--- config.mk ---
export PLATFORM = asap7
export DESIGN_NAME = uart_rx_fifo_flat
export DESIGN_NICKNAME = d
export VERILOG_FILES = /design/src/rtl/uart_pkg.sv /design/src/rtl/uart_rx_fifo_if.sv /design/src/rtl/sync_fifo_fwft.sv /design/src/rtl/uart_rx_fifo.sv /design/src/flat_wrapper.sv
export SDC_FILE = /design/constraint.sdc
export NUM_CORES = 1
export LEC_CHECK = 0
export ABC_AREA = 1
export BUFFER_PORTS_ARGS = -buffer_cell BUFx4_ASAP7_75t_R
export CAP_MARGIN = 20
export CORE_UTILIZATION = 30
export CORNER = WC
export CTS_CLUSTER_DIAMETER = 5
export DETAILED_ROUTE_END_ITERATION = 8
export PLACE_DENSITY = 0.43
export REMOVE_ABC_BUFFERS = 1
export SLEW_MARGIN = 20
export SYNTH_ARGS = -nofsm -noshare
export SYNTH_HDL_FRONTEND = slang
export SYNTH_SLANG_ARGS = --single-unit
--- constraint.sdc ---
# times in ps, capacitances in fF
create_clock -name clk_i -period 1110 [get_ports clk_i]
set_input_delay 111 -clock clk_i [delete_from_list [all_inputs] [get_ports clk_i]]
set_output_delay 111 -clock clk_i [all_outputs]
set_load 10 [all_outputs]
--- src/rtl/uart_pkg.sv ---
// rtl/uart_pkg.sv - shared types and constants for the UART receiver
package uart_pkg;

    typedef enum logic [1:0] {
        PAR_NONE = 2'b00,
        PAR_EVEN = 2'b01,
        PAR_ODD  = 2'b10
    } parity_t;

    typedef enum logic [2:0] {
        ST_IDLE,
        ST_START,
        ST_DATA,
        ST_PARITY,
        ST_STOP
    } rx_state_t;

    localparam int DIV_MIN = 4;

    // Mode 2'b11 is an alias for no parity.
    function automatic parity_t decode_parity(input logic [1:0] mode);
        case (mode)
            2'b01:   decode_parity = PAR_EVEN;
            2'b10:   decode_parity = PAR_ODD;
            default: decode_parity = PAR_NONE;
        endcase
    endfunction

endpackage

--- src/rtl/uart_rx_fifo_if.sv ---
// rtl/uart_rx_fifo_if.sv - received-word stream from the UART receiver to its consumer
interface uart_rx_fifo_if #(
    parameter int DATA_BITS  = 8,
    parameter int FIFO_DEPTH = 16
);
    localparam int LEVEL_W = $clog2(FIFO_DEPTH) + 1;

    logic [DATA_BITS-1:0] data;
    logic                 vld;
    logic                 rdy;
    logic                 par_err;
    logic [LEVEL_W-1:0]   level;

    modport master (output data, vld, par_err, level, input rdy);
    modport slave  (input data, vld, par_err, level, output rdy);
endinterface

--- src/rtl/sync_fifo_fwft.sv ---
// rtl/sync_fifo_fwft.sv - first-word-fall-through synchronous FIFO
// Simultaneous push and pop is honoured even when full.
module sync_fifo_fwft #(
    parameter int WIDTH = 9,
    parameter int DEPTH = 16
) (
    input  logic                       clk_i,
    input  logic                       rst_i,
    input  logic                       push_i,
    input  logic [WIDTH-1:0]           wdata_i,
    input  logic                       pop_i,
    output logic [WIDTH-1:0]           rdata_o,
    output logic                       full_o,
    output logic                       empty_o,
    output logic [$clog2(DEPTH):0]     level_o
);
    localparam int AW = $clog2(DEPTH);

    logic [WIDTH-1:0] mem_q [DEPTH];
    logic [AW-1:0]    wr_ptr_q, wr_ptr_d;
    logic [AW-1:0]    rd_ptr_q, rd_ptr_d;
    logic [AW:0]      count_q, count_d;
    logic             do_push, do_pop;

    assign empty_o = (count_q == '0);
    assign full_o  = (count_q == (AW+1)'(DEPTH));
    assign level_o = count_q;
    assign rdata_o = empty_o ? '0 : mem_q[rd_ptr_q];

    always_comb begin
        do_pop   = pop_i & ~empty_o;
        do_push  = push_i & (~full_o | do_pop);
        wr_ptr_d = do_push ? wr_ptr_q + AW'(1) : wr_ptr_q;
        rd_ptr_d = do_pop ? rd_ptr_q + AW'(1) : rd_ptr_q;
        count_d  = count_q + {{AW{1'b0}}, do_push} - {{AW{1'b0}}, do_pop};
    end

    always_ff @(posedge clk_i) begin
        if (rst_i) begin
            wr_ptr_q <= '0;
            rd_ptr_q <= '0;
            count_q  <= '0;
        end else begin
            wr_ptr_q <= wr_ptr_d;
            rd_ptr_q <= rd_ptr_d;
            count_q  <= count_d;
        end
    end

    always_ff @(posedge clk_i) begin
        if (do_push) begin
            mem_q[wr_ptr_q] <= wdata_i;
        end
    end

endmodule

--- src/rtl/uart_rx_fifo.sv ---
// rtl/uart_rx_fifo.sv - UART receiver with runtime parity/stop selection and receive FIFO
// Synchroniser, framing FSM, baud/bit counters, parity and sticky error flags live here.
module uart_rx_fifo
    import uart_pkg::*;
#(
    parameter int DATA_BITS  = 8,
    parameter int FIFO_DEPTH = 16,
    parameter int DIV_WIDTH  = 32
) (
    input  logic                 clk_i,
    input  logic                 rst_i,
    input  logic                 uart_rx_i,
    input  logic [DIV_WIDTH-1:0] uart_rx_baud_div_i,
    input  logic [1:0]           uart_rx_parity_i,
    input  logic                 uart_rx_stop2_i,
    input  logic                 uart_rx_err_clr_i,
    output logic                 uart_rx_frame_err_o,
    output logic                 uart_rx_ovr_err_o,
    uart_rx_fifo_if.master       rx_if
);
    localparam logic [2:0] BIT_LAST = 3'(DATA_BITS - 1);
    localparam logic [DIV_WIDTH-1:0] DIV_ONE = DIV_WIDTH'(1);

    rx_state_t            state_q, state_d;
    logic                 sync1_q, rx_s_q;
    logic                 armed_q, armed_d;
    logic [DIV_WIDTH-1:0] div_q, div_d;
    logic [DIV_WIDTH-1:0] baud_cnt_q, baud_cnt_d;
    logic [2:0]           bit_cnt_q, bit_cnt_d;
    logic [DATA_BITS-1:0] shift_q, shift_d;
    logic                 par_acc_q, par_acc_d;
    logic                 par_err_q, par_err_d;
    parity_t              parity_q, parity_d;
    logic                 stop2_q, stop2_d;
    logic                 stop_bad_q, stop_bad_d;
    logic                 push_q, push_d;
    logic                 frame_err_q, frame_err_d;
    logic                 ovr_err_q, ovr_err_d;
    logic                 frame_set, ovr_set, stop_bad;
    logic [DIV_WIDTH-1:0] div_eff;

    logic [DATA_BITS:0]   fifo_rdata;
    logic                 fifo_full, fifo_empty, fifo_pop;

    assign div_eff = (uart_rx_baud_div_i < DIV_WIDTH'(DIV_MIN)) ? DIV_WIDTH'(DIV_MIN)
                                                                : uart_rx_baud_div_i;
    assign fifo_pop = ~fifo_empty & rx_if.rdy;

    always_comb begin
        state_d    = state_q;
        armed_d    = armed_q | rx_s_q;
        div_d      = div_q;
        baud_cnt_d = baud_cnt_q;
        bit_cnt_d  = bit_cnt_q;
        shift_d    = shift_q;
        par_acc_d  = par_acc_q;
        par_err_d  = par_err_q;
        parity_d   = parity_q;
        stop2_d    = stop2_q;
        stop_bad_d = stop_bad_q;
        push_d     = 1'b0;
        frame_set  = 1'b0;
        stop_bad   = stop_bad_q | ~rx_s_q;

        case (state_q)
            ST_IDLE: begin
                // Frame settings are captured here and held until the frame ends.
                if (armed_q && !rx_s_q) begin
                    div_d      = div_eff;
                    parity_d   = decode_parity(uart_rx_parity_i);
                    stop2_d    = uart_rx_stop2_i;
                    baud_cnt_d = (div_eff >> 1) - DIV_ONE;
                    bit_cnt_d  = '0;
                    par_acc_d  = 1'b0;
                    par_err_d  = 1'b0;
                    stop_bad_d = 1'b0;
                    state_d    = ST_START;
                end
            end
            ST_START: begin
                if (baud_cnt_q != '0) begin
                    baud_cnt_d = baud_cnt_q - DIV_ONE;
                end else if (rx_s_q) begin
                    state_d = ST_IDLE;
                end else begin
                    baud_cnt_d = div_q - DIV_ONE;
                    state_d    = ST_DATA;
                end
            end
            ST_DATA: begin
                if (baud_cnt_q != '0) begin
                    baud_cnt_d = baud_cnt_q - DIV_ONE;
                end else begin
                    shift_d    = {rx_s_q, shift_q[DATA_BITS-1:1]};
                    par_acc_d  = par_acc_q ^ rx_s_q;
                    baud_cnt_d = div_q - DIV_ONE;
                    if (bit_cnt_q == BIT_LAST) begin
                        bit_cnt_d = '0;
                        state_d   = (parity_q == PAR_NONE) ? ST_STOP : ST_PARITY;
                    end else begin
                        bit_cnt_d = bit_cnt_q + 3'd1;
                    end
                end
            end
            ST_PARITY: begin
                if (baud_cnt_q != '0) begin
                    baud_cnt_d = baud_cnt_q - DIV_ONE;
                end else begin
                    par_err_d  = (parity_q == PAR_EVEN) ? (par_acc_q ^ rx_s_q)
                                                        : ~(par_acc_q ^ rx_s_q);
                    baud_cnt_d = div_q - DIV_ONE;
                    state_d    = ST_STOP;
                end
            end
            ST_STOP: begin
                if (baud_cnt_q != '0) begin
                    baud_cnt_d = baud_cnt_q - DIV_ONE;
                end else if (stop2_q && bit_cnt_q == '0) begin
                    stop_bad_d = stop_bad;
                    bit_cnt_d  = 3'd1;
                    baud_cnt_d = div_q - DIV_ONE;
                end else begin
                    state_d   = ST_IDLE;
                    frame_set = stop_bad;
                    push_d    = ~stop_bad;
                end
            end
            default: state_d = ST_IDLE;
        endcase

        ovr_set     = push_q & fifo_full & ~fifo_pop;
        frame_err_d = (frame_err_q & ~uart_rx_err_clr_i) | frame_set;
        ovr_err_d   = (ovr_err_q & ~uart_rx_err_clr_i) | ovr_set;
    end

    always_ff @(posedge clk_i) begin
        if (rst_i) begin
            state_q     <= ST_IDLE;
            sync1_q     <= 1'b0;
            rx_s_q      <= 1'b0;
            armed_q     <= 1'b0;
            div_q       <= DIV_WIDTH'(DIV_MIN);
            baud_cnt_q  <= '0;
            bit_cnt_q   <= '0;
            shift_q     <= '0;
            par_acc_q   <= 1'b0;
            par_err_q   <= 1'b0;
            parity_q    <= PAR_NONE;
            stop2_q     <= 1'b0;
            stop_bad_q  <= 1'b0;
            push_q      <= 1'b0;
            frame_err_q <= 1'b0;
            ovr_err_q   <= 1'b0;
        end else begin
            state_q     <= state_d;
            sync1_q     <= uart_rx_i;
            rx_s_q      <= sync1_q;
            armed_q     <= armed_d;
            div_q       <= div_d;
            baud_cnt_q  <= baud_cnt_d;
            bit_cnt_q   <= bit_cnt_d;
            shift_q     <= shift_d;
            par_acc_q   <= par_acc_d;
            par_err_q   <= par_err_d;
            parity_q    <= parity_d;
            stop2_q     <= stop2_d;
            stop_bad_q  <= stop_bad_d;
            push_q      <= push_d;
            frame_err_q <= frame_err_d;
            ovr_err_q   <= ovr_err_d;
        end
    end

    sync_fifo_fwft #(
        .WIDTH (DATA_BITS + 1),
        .DEPTH (FIFO_DEPTH)
    ) u_fifo (
        .clk_i   (clk_i),
        .rst_i   (rst_i),
        .push_i  (push_q),
        .wdata_i ({par_err_q, shift_q}),
        .pop_i   (rx_if.rdy),
        .rdata_o (fifo_rdata),
        .full_o  (fifo_full),
        .empty_o (fifo_empty),
        .level_o (rx_if.level)
    );

    assign rx_if.data          = fifo_rdata[DATA_BITS-1:0];
    assign rx_if.par_err       = fifo_rdata[DATA_BITS];
    assign rx_if.vld           = ~fifo_empty;
    assign uart_rx_frame_err_o = frame_err_q;
    assign uart_rx_ovr_err_o   = ovr_err_q;

endmodule
--- src/flat_wrapper.sv ---
// flat-port wrapper written by rule: the top's interface ports become plain ports
module uart_rx_fifo_flat import uart_pkg::*;
#(
    parameter int DATA_BITS  = 8,
    parameter int FIFO_DEPTH = 16,
    parameter int DIV_WIDTH  = 32
)
  (clk_i, rst_i, uart_rx_i, uart_rx_baud_div_i, uart_rx_parity_i, uart_rx_stop2_i, uart_rx_err_clr_i, uart_rx_frame_err_o, uart_rx_ovr_err_o, rx_if_data, rx_if_vld, rx_if_par_err, rx_if_level, rx_if_rdy);
  uart_rx_fifo_if #(.DATA_BITS(DATA_BITS), .FIFO_DEPTH(FIFO_DEPTH)) rx_if_i ();
  input  logic clk_i;
  input  logic rst_i;
  input  logic uart_rx_i;
  input  logic [DIV_WIDTH-1:0] uart_rx_baud_div_i;
  input  logic [1:0] uart_rx_parity_i;
  input  logic uart_rx_stop2_i;
  input  logic uart_rx_err_clr_i;
  output logic uart_rx_frame_err_o;
  output logic uart_rx_ovr_err_o;
  output wire logic [$bits(rx_if_i.data)-1:0] rx_if_data;
  output wire logic [$bits(rx_if_i.vld)-1:0] rx_if_vld;
  output wire logic [$bits(rx_if_i.par_err)-1:0] rx_if_par_err;
  output wire logic [$bits(rx_if_i.level)-1:0] rx_if_level;
  input wire logic [$bits(rx_if_i.rdy)-1:0] rx_if_rdy;
  assign rx_if_data = rx_if_i.data;
  assign rx_if_vld = rx_if_i.vld;
  assign rx_if_par_err = rx_if_i.par_err;
  assign rx_if_level = rx_if_i.level;
  assign rx_if_i.rdy = rx_if_rdy;
  uart_rx_fifo #(.DATA_BITS(DATA_BITS), .FIFO_DEPTH(FIFO_DEPTH), .DIV_WIDTH(DIV_WIDTH)) u_core (.clk_i(clk_i), .rst_i(rst_i), .uart_rx_i(uart_rx_i), .uart_rx_baud_div_i(uart_rx_baud_div_i), .uart_rx_parity_i(uart_rx_parity_i), .uart_rx_stop2_i(uart_rx_stop2_i), .uart_rx_err_clr_i(uart_rx_err_clr_i), .uart_rx_frame_err_o(uart_rx_frame_err_o), .uart_rx_ovr_err_o(uart_rx_ovr_err_o), .rx_if(rx_if_i));
endmodule
==> results of run 1 <==
==> cells in the final DEF, fill, tap and decap left out, types with 5 or more instances in the layout <==
| master | Yosys | final |
|---|---|---|
| BUFx10 | 0 | 6 |
| NOR3x1 | 9 | 9 |
| OA21x2 | 206 | 206 |
| INVx2 | 4 | 7 |
| NAND2x2 | 5 | 5 |
| AND2x2 | 61 | 61 |
| BUFx24 | 0 | 7 |
| OR4x1 | 9 | 9 |
| AND3x1 | 46 | 46 |
| BUFx2 | 100 | 13 |
| DFFHQNx1 | 251 | 249 |
| OR3x1 | 25 | 25 |
| BUFx4 | 0 | 56 |
| BUFx6f | 3 | 8 |
| OA211x2 | 14 | 14 |
| INVx3 | 1 | 6 |
| BUFx16f | 0 | 42 |
| NAND2x1 | 250 | 250 |
| BUFx8 | 0 | 5 |
| NOR2x1 | 114 | 114 |
| INVx1 | 141 | 137 |
| NAND3x1 | 21 | 21 |
| BUFx4f | 0 | 33 |
| XOR2x2 | 11 | 11 |
| AO21x1 | 256 | 256 |
| OAI21x1 | 29 | 29 |
| AOI21x1 | 91 | 91 |
==> per-stage QoR <==
| stage | TNS [ps] | power, W | hold WS (ps) |
|---|---|---|---|
| detailed placement | 0 | 0.0006399 | 72.08 |
| global placement | 0 | 0.0006412 | 72.86 |
| finish | 0 | 0.001062 | 16.23 |
| CTS | 0 | 0.001067 | 8.064 |
| global route | 0 | 0.001098 | 5.499 |
| floorplan | -73.99 | 0.0005801 | 70.20 |
==> Yosys cell counts (11+ instances only) <==
cell,number,share of area [%]
DFFHQNx1,251,36
INVx1,141,3.0
AOI21x1,91,5.2
OR3x1,25,1.1
OA211x2,14,0.80
BUFx2,100,3.6
BUFx3,17,0.73
NAND2x1,250,11
OA21x2,206,10
XOR2x2,11,0.87
OAI21x1,29,1.7
AO21x1,256,11
AND2x2,61,2.6
NAND3x1,21,1.7
AND3x1,46,2.0
NOR2x1,114,4.9
==> registers in the layout, indices dropped and copies added (netlist names), 2 cells and up, named ones only <==
name	flops
u_core.shift_q	8
u_core.u_fifo.level_o	5
u_core.bit_cnt_q	3
u_core.u_fifo.mem_q	144
u_core.state_q	3
u_core.u_fifo.rd_ptr_q	4
u_core.parity_q	2
u_core.u_fifo.wr_ptr_q	4
u_core.baud_cnt_q	32
u_core.div_q	32
==> where the power goes <==
part           leakage, nW  switching [W]  total [W]  internal [W]
logic                 1990       0.000222   0.000371      0.000148
registers              682      0.0000171   0.000263      0.000246
clock network          454       0.000128   0.000427      0.000299
total                 3130       0.000367    0.00106      0.000692
==> final cells by class <==
class	instances	area, um2	area share (%)
multi-input cells	1174	114.3	48.50
flip-flops and latches	251	73.24	31.06
clock buffers	67	19.36	8.213
repair buffers	110	11.91	5.053
well taps	241	7.028	2.981
inverters	146	6.546	2.777
clock inverters	17	3.339	1.416
==> routing by layer <==
layer / GRT usage (%) / vias to the layer above
M1: - / 5677
M2: 17.40 / 7945
M3: 15.82 / 435
M4: 1.605 / 113
M5: 1.715 / 0
M6: 0 / 0
M7: 0 / -
==> worst paths after layout <==
check                                          start               endpoint  cells after the start
worst max-delay path                            flop          rx_if_par_err                      8
worst min-delay path                       uart_rx_i         u_core.sync1_q                      2
worst max register to register  u_core.baud_cnt_q[0]  u_core.baud_cnt_q[26]                     15
worst min register to register        u_core.sync1_q          u_core.rx_s_q                      1
==> kinds of logic (layout without fill, tap and decap cells) <==
family / after synthesis / in the layout / synth area share (%)
DFF: 251 / 251 / 36.02
AOI/OAI and AO/OA: 605 / 605 / 29.68
buffers and inverters: 266 / 340 / 7.720
adders and majority gates: 1 / 1 / 0.1004
and+or+nand+nor: 554 / 554 / 25.38
xor gates and xnor gates: 14 / 14 / 1.105
==> worst max-delay path: stages, from the launching register on <==
cell and delay, ps:
DFFHQNx2 141, INVx2 110, BUFx2 90, AO21x1 38, AO21x1 24, AO21x1 36
AO21x1 34, AOI21x1 17, BUFx4 63
==> flow_metrics.tcl, run 1 <==
set metrics [dict create \
    outcome "finished, final reports clean" \
    m3_length_um 2481 \
    place_inst 1900 \
    core_area_um2 673.2 \
    cts_repair_resize_count 0 \
    n_fill_cell 3227 \
    ys_seq_area_share_pct 36.02 \
    drc 0 \
    fmax_mhz 1217 \
    p_leak_nw 3130 \
    r2r_slack_ps 346 \
    finalCritPeriodShare_pct 74.02 \
    synth-async-reset-ratio_pct 0 \
    grt_usage_pct 7.546 \
    pin_count 57 \
    ys_ff_latch 251 \
    grt_max_degree 60 \
    finalWirelength_um 4986 \
    insertion_delay_ps 141 \
    max-cap-violations 0 \
    hold_viol_final 0 \
    start_kind "flop" \
    drt-initial-drc-count 186 \
    io_buffers 56 \
    clock_sinks 251 \
    dpl.hpwl_um 3429 \
    diodes 0 \
    critPathMaxFanout 25 \
    overflow 0 \
    min_period_ps 821.6 \
    drt_pre_antenna_iters 4 \
    crit_type "flop to output pin" \
    area_growth_pct 16.01 \
    setup_viol 0 \
    synth_area_um2 203.2 \
    relSlewSlack_pct 28.20 \
    rsz0062_at_grt "false" \
    routedWlPerCell_um 2.486 \
    vias 14170 \
    yosys_warnings 1 \
    clk_pin_slew_ps 17 \
    place_ws_ps 347.4 \
    root_buffer "BUFx8" \
    hp-class "primary input to flop" \
    ctsHtreeMaxLevel 2 \
    fp.dieW_um 28.03 \
    drive_gt1_share_pct 29.12 \
    tritoncts "built" \
    grt_pass1_wl_um 7469 \
    worst_ir_drop_vdd_v 0.001538 \
    m2Wirelength_um 2140 \
    ys_types 35 \
    routabilityCongestion 0.5510 \
    grt_pass1_vias 13112 \
    finalClockSkew_ps 16.38 \
    fin_nets 1770 \
    ctsHoldBuffers 0 \
    power.density_nw_per_um2 4503 \
    final_antenna_net_count 0 \
    postPlaceCellArea_um2 210.0 \
    synthCells 1691 \
    cp.arrival_ps 711 \
    die_h_um 28.03 \
    vias_per_cell 7.064 \
    finish.instance_area_um2 235.8 \
    required_ps 999 \
    fp.dieArea_um2 785.5 \
    post_cts.repair.setup_buffers 0 \
    fin_util_pct 35.02 \
    cp-end-kind "output pin" \
    routed.top_layer "M5" \
    cts_buffer_depth 3 \
    syn_area_per_cell_um2 0.1202 \
    slew_violations 0 \
    max_slew.worst_pin.slew_ps 229.8 \
    cts_buffers 46 \
    rows 96 \
    synthFlopType "DFFHQNx1" \
    initial_core_util_pct 30.18 \
    fin_cells 2006 \
    m4WireLength_um 234 \
    fin_ws_ps 288.4 \
]
Power figures use the tool's default switching activity.
==> run 2: changes to the inputs <==
--- a/config.mk
+++ b/config.mk
@@ -12,7 +12,7 @@
 export CORNER = WC
 export CTS_CLUSTER_DIAMETER = 5
 export DETAILED_ROUTE_END_ITERATION = 8
-export PLACE_DENSITY = 0.43
+export PLACE_DENSITY = 0.44
 export REMOVE_ABC_BUFFERS = 1
 export SLEW_MARGIN = 20
 export SYNTH_ARGS = -nofsm -noshare
==> constraint.sdc (replaced) <==
# times in ps, capacitances in fF
create_clock -name clk_i -period 670 [get_ports clk_i]
set_input_delay 67 -clock clk_i [delete_from_list [all_inputs] [get_ports clk_i]]
set_output_delay 67 -clock clk_i [all_outputs]
set_load 10 [all_outputs]
==> flow_metrics.tcl, run 2 (synthesized netlist as in run 1, its figures left out) <==
set metrics [dict create \
    worst_ir_drop_vdd_v 0.002383 \
    fin_ws_ps 20.44 \
    critPathMaxFanout 5 \
    cp.arrival_ps 583 \
    routabilityCongestion 0.5814 \
    vias_per_cell 7.038 \
    io_buffers 56 \
    layout_common_cells "AO21x1 (256), NAND2x1 (250), DFFHQNx1 (249)" \
    min_period_ps 649.6 \
    required_ps 603 \
    power.density_nw_per_um2 7361 \
    final_antenna_net_count 0 \
    finalWirelength_um 5184 \
    insertion_delay_ps 140 \
    hold_viol_final 0 \
    r2r_end "u_core.baud_cnt_q[13]" \
    drc 0 \
    holdWs_ps 8.112 \
    fin_tns_setup_ps 0 \
    max_slew.worst_pin.slew_ps 230.5 \
    rows 96 \
    area_growth_pct 17.48 \
    r2r_cells 14 \
    grt_max_degree 37 \
    largest_register_ffs 144 \
    fp.dieArea_um2 785.5 \
    finalClockSkew_ps 15.14 \
    start_kind "flop" \
    min_from "uart_rx_baud_div_i[12]" \
    grt_pass1_wl_um 7673 \
    drive_gt1_share_pct 31.58 \
    cp-end-kind "output pin" \
    slew_violations 0 \
    diodes 0 \
    reg_top3 "u_core.u_fifo.mem_q x144, u_core.baud_cnt_q x32, u_core.div_q x32" \
    initial_core_util_pct 30.18 \
    clk_pin_slew_ps 16 \
    crit_type "flop to output pin" \
    core_area_um2 673.2 \
    max-cap-violations 0 \
    p_leak_nw 3170 \
    place_ws_ps 37.22 \
    fin_util_pct 35.46 \
    ctsHtreeMaxLevel 2 \
    layout_commonest_cell "AO21x1" \
    grt_usage_pct 7.734 \
    hp-class "primary input to flop" \
    fin_nets 1830 \
    root_buffer "BUFx8" \
    die_h_um 28.03 \
    endpoint "rx_if_data[4]" \
    finalCritPeriodShare_pct 96.95 \
    relSlewSlack_pct 27.96 \
    r2r_slack_ps 27 \
    setup_viol 0 \
    tritoncts "built" \
    vias 14555 \
    pin_count 57 \
    cts_buffers 46 \
    fp.dieW_um 28.03 \
    grt_pass1_vias 13599 \
    overflow 0 \
    routedWlPerCell_um 2.507 \
    regMostFlops "u_core.u_fifo.mem_q" \
    outcome "finished, final reports clean" \
    cts_buffer_depth 3 \
    drt-initial-drc-count 234 \
    clock_sinks 251 \
    timing.rr.start "u_core.baud_cnt_q[1]" \
    fmax_mhz 1540 \
    drt_pre_antenna_iters 4 \
    dpl.hpwl_um 3446 \
    rsz0062_at_grt "false" \
]
[run 2: cell count changes in the layout (fill, tap and decap cells not counted), sizes merged]
cell / delta
BUF: +66
INV: +1
CKINVDC: -5
[run 2: worst min-delay path by stage]
stage	endpoint	cells after the start
finish	u_core.div_q[12]	3
global route	u_core.div_q[12]	3
CTS	u_core.div_q[11]	3
global placement	u_core.bit_cnt_q[1]	1
floorplan	u_core.u_fifo.wr_ptr_q[0]	1
detailed placement	u_core.bit_cnt_q[1]	1
[run 2: metrics by stage]
stage          instance area, um2  cells  total power [W]
2_1_floorplan               194.0   1571        0.0009595
3_3_place_gp                210.9   1914         0.001070
3_5_place_dp                210.9   1914         0.001069
4_1_cts                     235.2   2042         0.001751
5_1_grt                     238.7   2068         0.001818
6_report                    238.7   2068         0.001757
[run 2: per-layer routing]
metal	GRT usage [%]	vias up	wire length, um
M2	18.04	8191	2211
M7	0	-	0
M5	1.418	0	104
M3	16.35	464	2608
M4	1.581	101	260
M1	-	5799	-
M6	0	0	0
[run 2: repair_timing]
action,CTS,global route
endpoints found under the setup margin,9,10
hold buffers,40,4
pin swaps,0,3
setup buffers,1,8
cloned,1,4
gates resized for setup,18,21
hold endpoints to repair,31,4
[run 2: cell type report]
type,instances,area [um2]
Clock buffer,74,19.17
Clock inverter,12,1.560
Timing Repair Buffer,169,16.68
Timing Repair inverter,1,0.08748
Multi-Input combinational cell,1174,114.3
Inverter,146,6.634
Fill cell,3280,434.5
Sequential cell,251,73.24
Tap cell,241,7.028
[run 2: report_power, final]
part	total [W]	switching, W	leakage [nW]	internal (W)
combinational	0.000651	0.000383	2060	0.000266
clock	0.000675	0.000198	429	0.000476
sequential	0.000432	0.0000244	682	0.000407
total	0.00176	0.000605	3170	0.00115
[run 2: critical path: stages (launching register included)]
cell and delay, ps:
DFFHQNx3 108, BUFx6f 44, BUFx8 44, BUFx2 30
AO21x1 30, AO21x1 35, AO21x1 31, AO21x1 40
AOI21x1 26, BUFx4f 50
==> run 3: changes to the inputs <==
--- a/config.mk
+++ b/config.mk
@@ -13,6 +13,7 @@
 export CTS_CLUSTER_DIAMETER = 5
 export DETAILED_ROUTE_END_ITERATION = 8
 export PLACE_DENSITY = 0.44
+export RECOVER_POWER = 25
 export REMOVE_ABC_BUFFERS = 1
 export SLEW_MARGIN = 20
 export SYNTH_ARGS = -nofsm -noshare
==> flow_metrics.tcl, run 3 (synthesized netlist as in run 1, its figures left out) <==
set metrics [dict create \
    layout_common_cells "AO21x1 (256), NAND2x1 (250), DFFHQNx1 (249)" \
    ctsHtreeMaxLevel 2 \
    max_stage_delay_ps 108 \
    p_sw_w 0.0006051 \
    outcome "finished, final reports clean" \
    largest_register_ffs 144 \
    fp.dieW_um 28.03 \
    layout_commonest_cell "AO21x1" \
    worst_ir_drop_vdd_v 0.002392 \
    required_ps 603 \
    fin_cells 2068 \
    crit_top_cell "AO21x1" \
    insertion_delay_ps 140 \
    m2Wirelength_um 2203 \
    critPathMaxFanout 5 \
    crit_buf_inv 4 \
    routedWlPerCell_um 2.506 \
    hold_depth 3 \
    regMostFlops "u_core.u_fifo.mem_q" \
    slowest_stage "DFFHQNx3" \
    hold_viol_final 0 \
    routabilityCongestion 0.5814 \
    p_leak_nw 3155 \
    relSlewSlack_pct 10.63 \
    fin_util_pct 35.40 \
    r2r_slack_ps 25 \
    fmax_mhz 1544 \
    drt_pre_antenna_iters 4 \
    min_period_ps 647.8 \
    vias_per_cell 7.040 \
    hp-class "primary input to flop" \
    finalCritPeriodShare_pct 96.68 \
    grt_max_degree 37 \
    fin_tns_setup_ps 0 \
    postPlaceCellArea_um2 210.9 \
    vias 14558 \
    clockPowerShare_pct 38.4 \
    pwr-share-comb_pct 37.0 \
    start_kind "flop" \
    cp.arrival_ps 581 \
    grt_usage_pct 7.734 \
    place_inst 1914 \
    setup_viol 0 \
    max-cap-violations 0 \
    min_from "uart_rx_baud_div_i[12]" \
    area_growth_pct 17.28 \
    pin_count 57 \
    crit_family "buffers and inverters" \
    seqPwrFrac_pct 24.6 \
    m3_length_um 2618 \
    r2r_cells 14 \
    core_area_um2 673.2 \
    cts_buffers 46 \
    die_h_um 28.03 \
    tritoncts "built" \
    fp.dieArea_um2 785.5 \
    final_antenna_net_count 0 \
    drc 0 \
    clk_pin_slew_ps 16 \
    rsz0062_at_grt "false" \
    m4WireLength_um 255 \
    crit_type "flop to output pin" \
    cp-end-kind "output pin" \
    p_int_w 0.001147 \
    rows 96 \
    reg_top3 "u_core.u_fifo.mem_q x144, u_core.baud_cnt_q x32, u_core.div_q x32" \
    overflow 0 \
    hold_end "u_core.div_q[12]" \
    r2r_end "u_core.baud_cnt_q[13]" \
    grt_pass1_vias 13599 \
    diodes 0 \
    finalClockSkew_ps 15.04 \
    clock_sinks 251 \
    max_slew.worst_pin.slew_ps 286.0 \
    drive_gt1_share_pct 31.42 \
    switching_share_pct 34.47 \
    cts_buffer_depth 3 \
    slew_violations 0 \
    fin_nets 1830 \
    power.density_nw_per_um2 7365 \
    initial_core_util_pct 30.18 \
    dpl.hpwl_um 3446 \
    crit_chain "BUFx6f -> BUFx8 -> BUFx2 -> AO21x1 -> AO21x1 -> AO21x1 -> AO21x1 -> AOI21x1 -> BUFx4f" \
    io_buffers 56 \
    drt-initial-drc-count 244 \
    finish.instance_area_um2 238.3 \
    finalWirelength_um 5182 \
    root_buffer "BUFx8" \
    grt_pass1_wl_um 7673 \
    timing.rr.start "u_core.baud_cnt_q[1]" \
]
-- run 3: layer usage --
metal	vias up	global-route usage (%)	part of all wire [%]
M1	5799	-	-
M6	0	0	0
M5	0	1.418	2.0
M3	483	16.35	51
M7	-	0	0
M4	98	1.581	4.9
M2	8178	18.04	43
-- run 3: layout make-up --
cell class | instances | area (um2)
tap | 241 | 7.028
sequential | 251 | 73.24
fill | 3287 | 434.9
clock inverter | 12 | 1.560
clock buffer | 74 | 19.17
inverter | 146 | 6.605
timing repair buffer | 169 | 16.36
multi-input combinational | 1174 | 114.3
timing repair inverter | 1 | 0.08748
-- run 3: worst max-delay path by stage --
stage                             to  slack, ps  cells past startpoint
6_report               rx_if_data[4]         22                      9
3_5_place_dp   u_core.baud_cnt_q[13]         37                     14
3_3_place_gp   u_core.baud_cnt_q[13]         39                     14
2_1_floorplan          rx_if_data[0]       -414                      7
4_1_cts                rx_if_data[6]       0.04                      8
5_1_grt                rx_if_data[2]       0.07                      9
-- run 3: repair_timing --
| action | 4_1_cts | 5_1_grt |
|---|---|---|
| setup endpoints to repair | 9 | 10 |
| gates cloned | 1 | 4 |
| gates resized for setup | 18 | 21 |
| hold buffers | 40 | 4 |
| setup buffers | 1 | 8 |
| pin swaps | 0 | 3 |
| endpoints found under the hold margin | 31 | 4 |
-- run 3: power groups by stage --
stage / Sequential, W / Clock, W / Combinational, W
6_report: 0.000432 / 0.000674 / 0.000649
3_5_place_dp: 0.000442 / 0 / 0.000627
3_3_place_gp: 0.000441 / 0 / 0.000629
2_1_floorplan: 0.000448 / 0 / 0.000511
5_1_grt: 0.000434 / 0.000698 / 0.000684
4_1_cts: 0.000433 / 0.000681 / 0.000638
-- run 3: metrics by stage --
| stage | power (W) | setup WS [ps] | hold slack (ps) |
|---|---|---|---|
| after floorplan | 0.0009595 | -414.5 | 58.32 |
| after global placement | 0.001070 | 39.25 | 83.85 |
| final | 0.001755 | 22.25 | 8.018 |
| after CTS | 0.001751 | 0.03897 | 0.5238 |
| after detailed placement | 0.001069 | 37.22 | 84.43 |
| after global routing | 0.001816 | 0.06545 | 0.02789 |
-- run 3: tightest hold or removal path, cell delays in order --
cell and delay, ps:
BUFx2 23, BUFx4 40, OA21x2 36
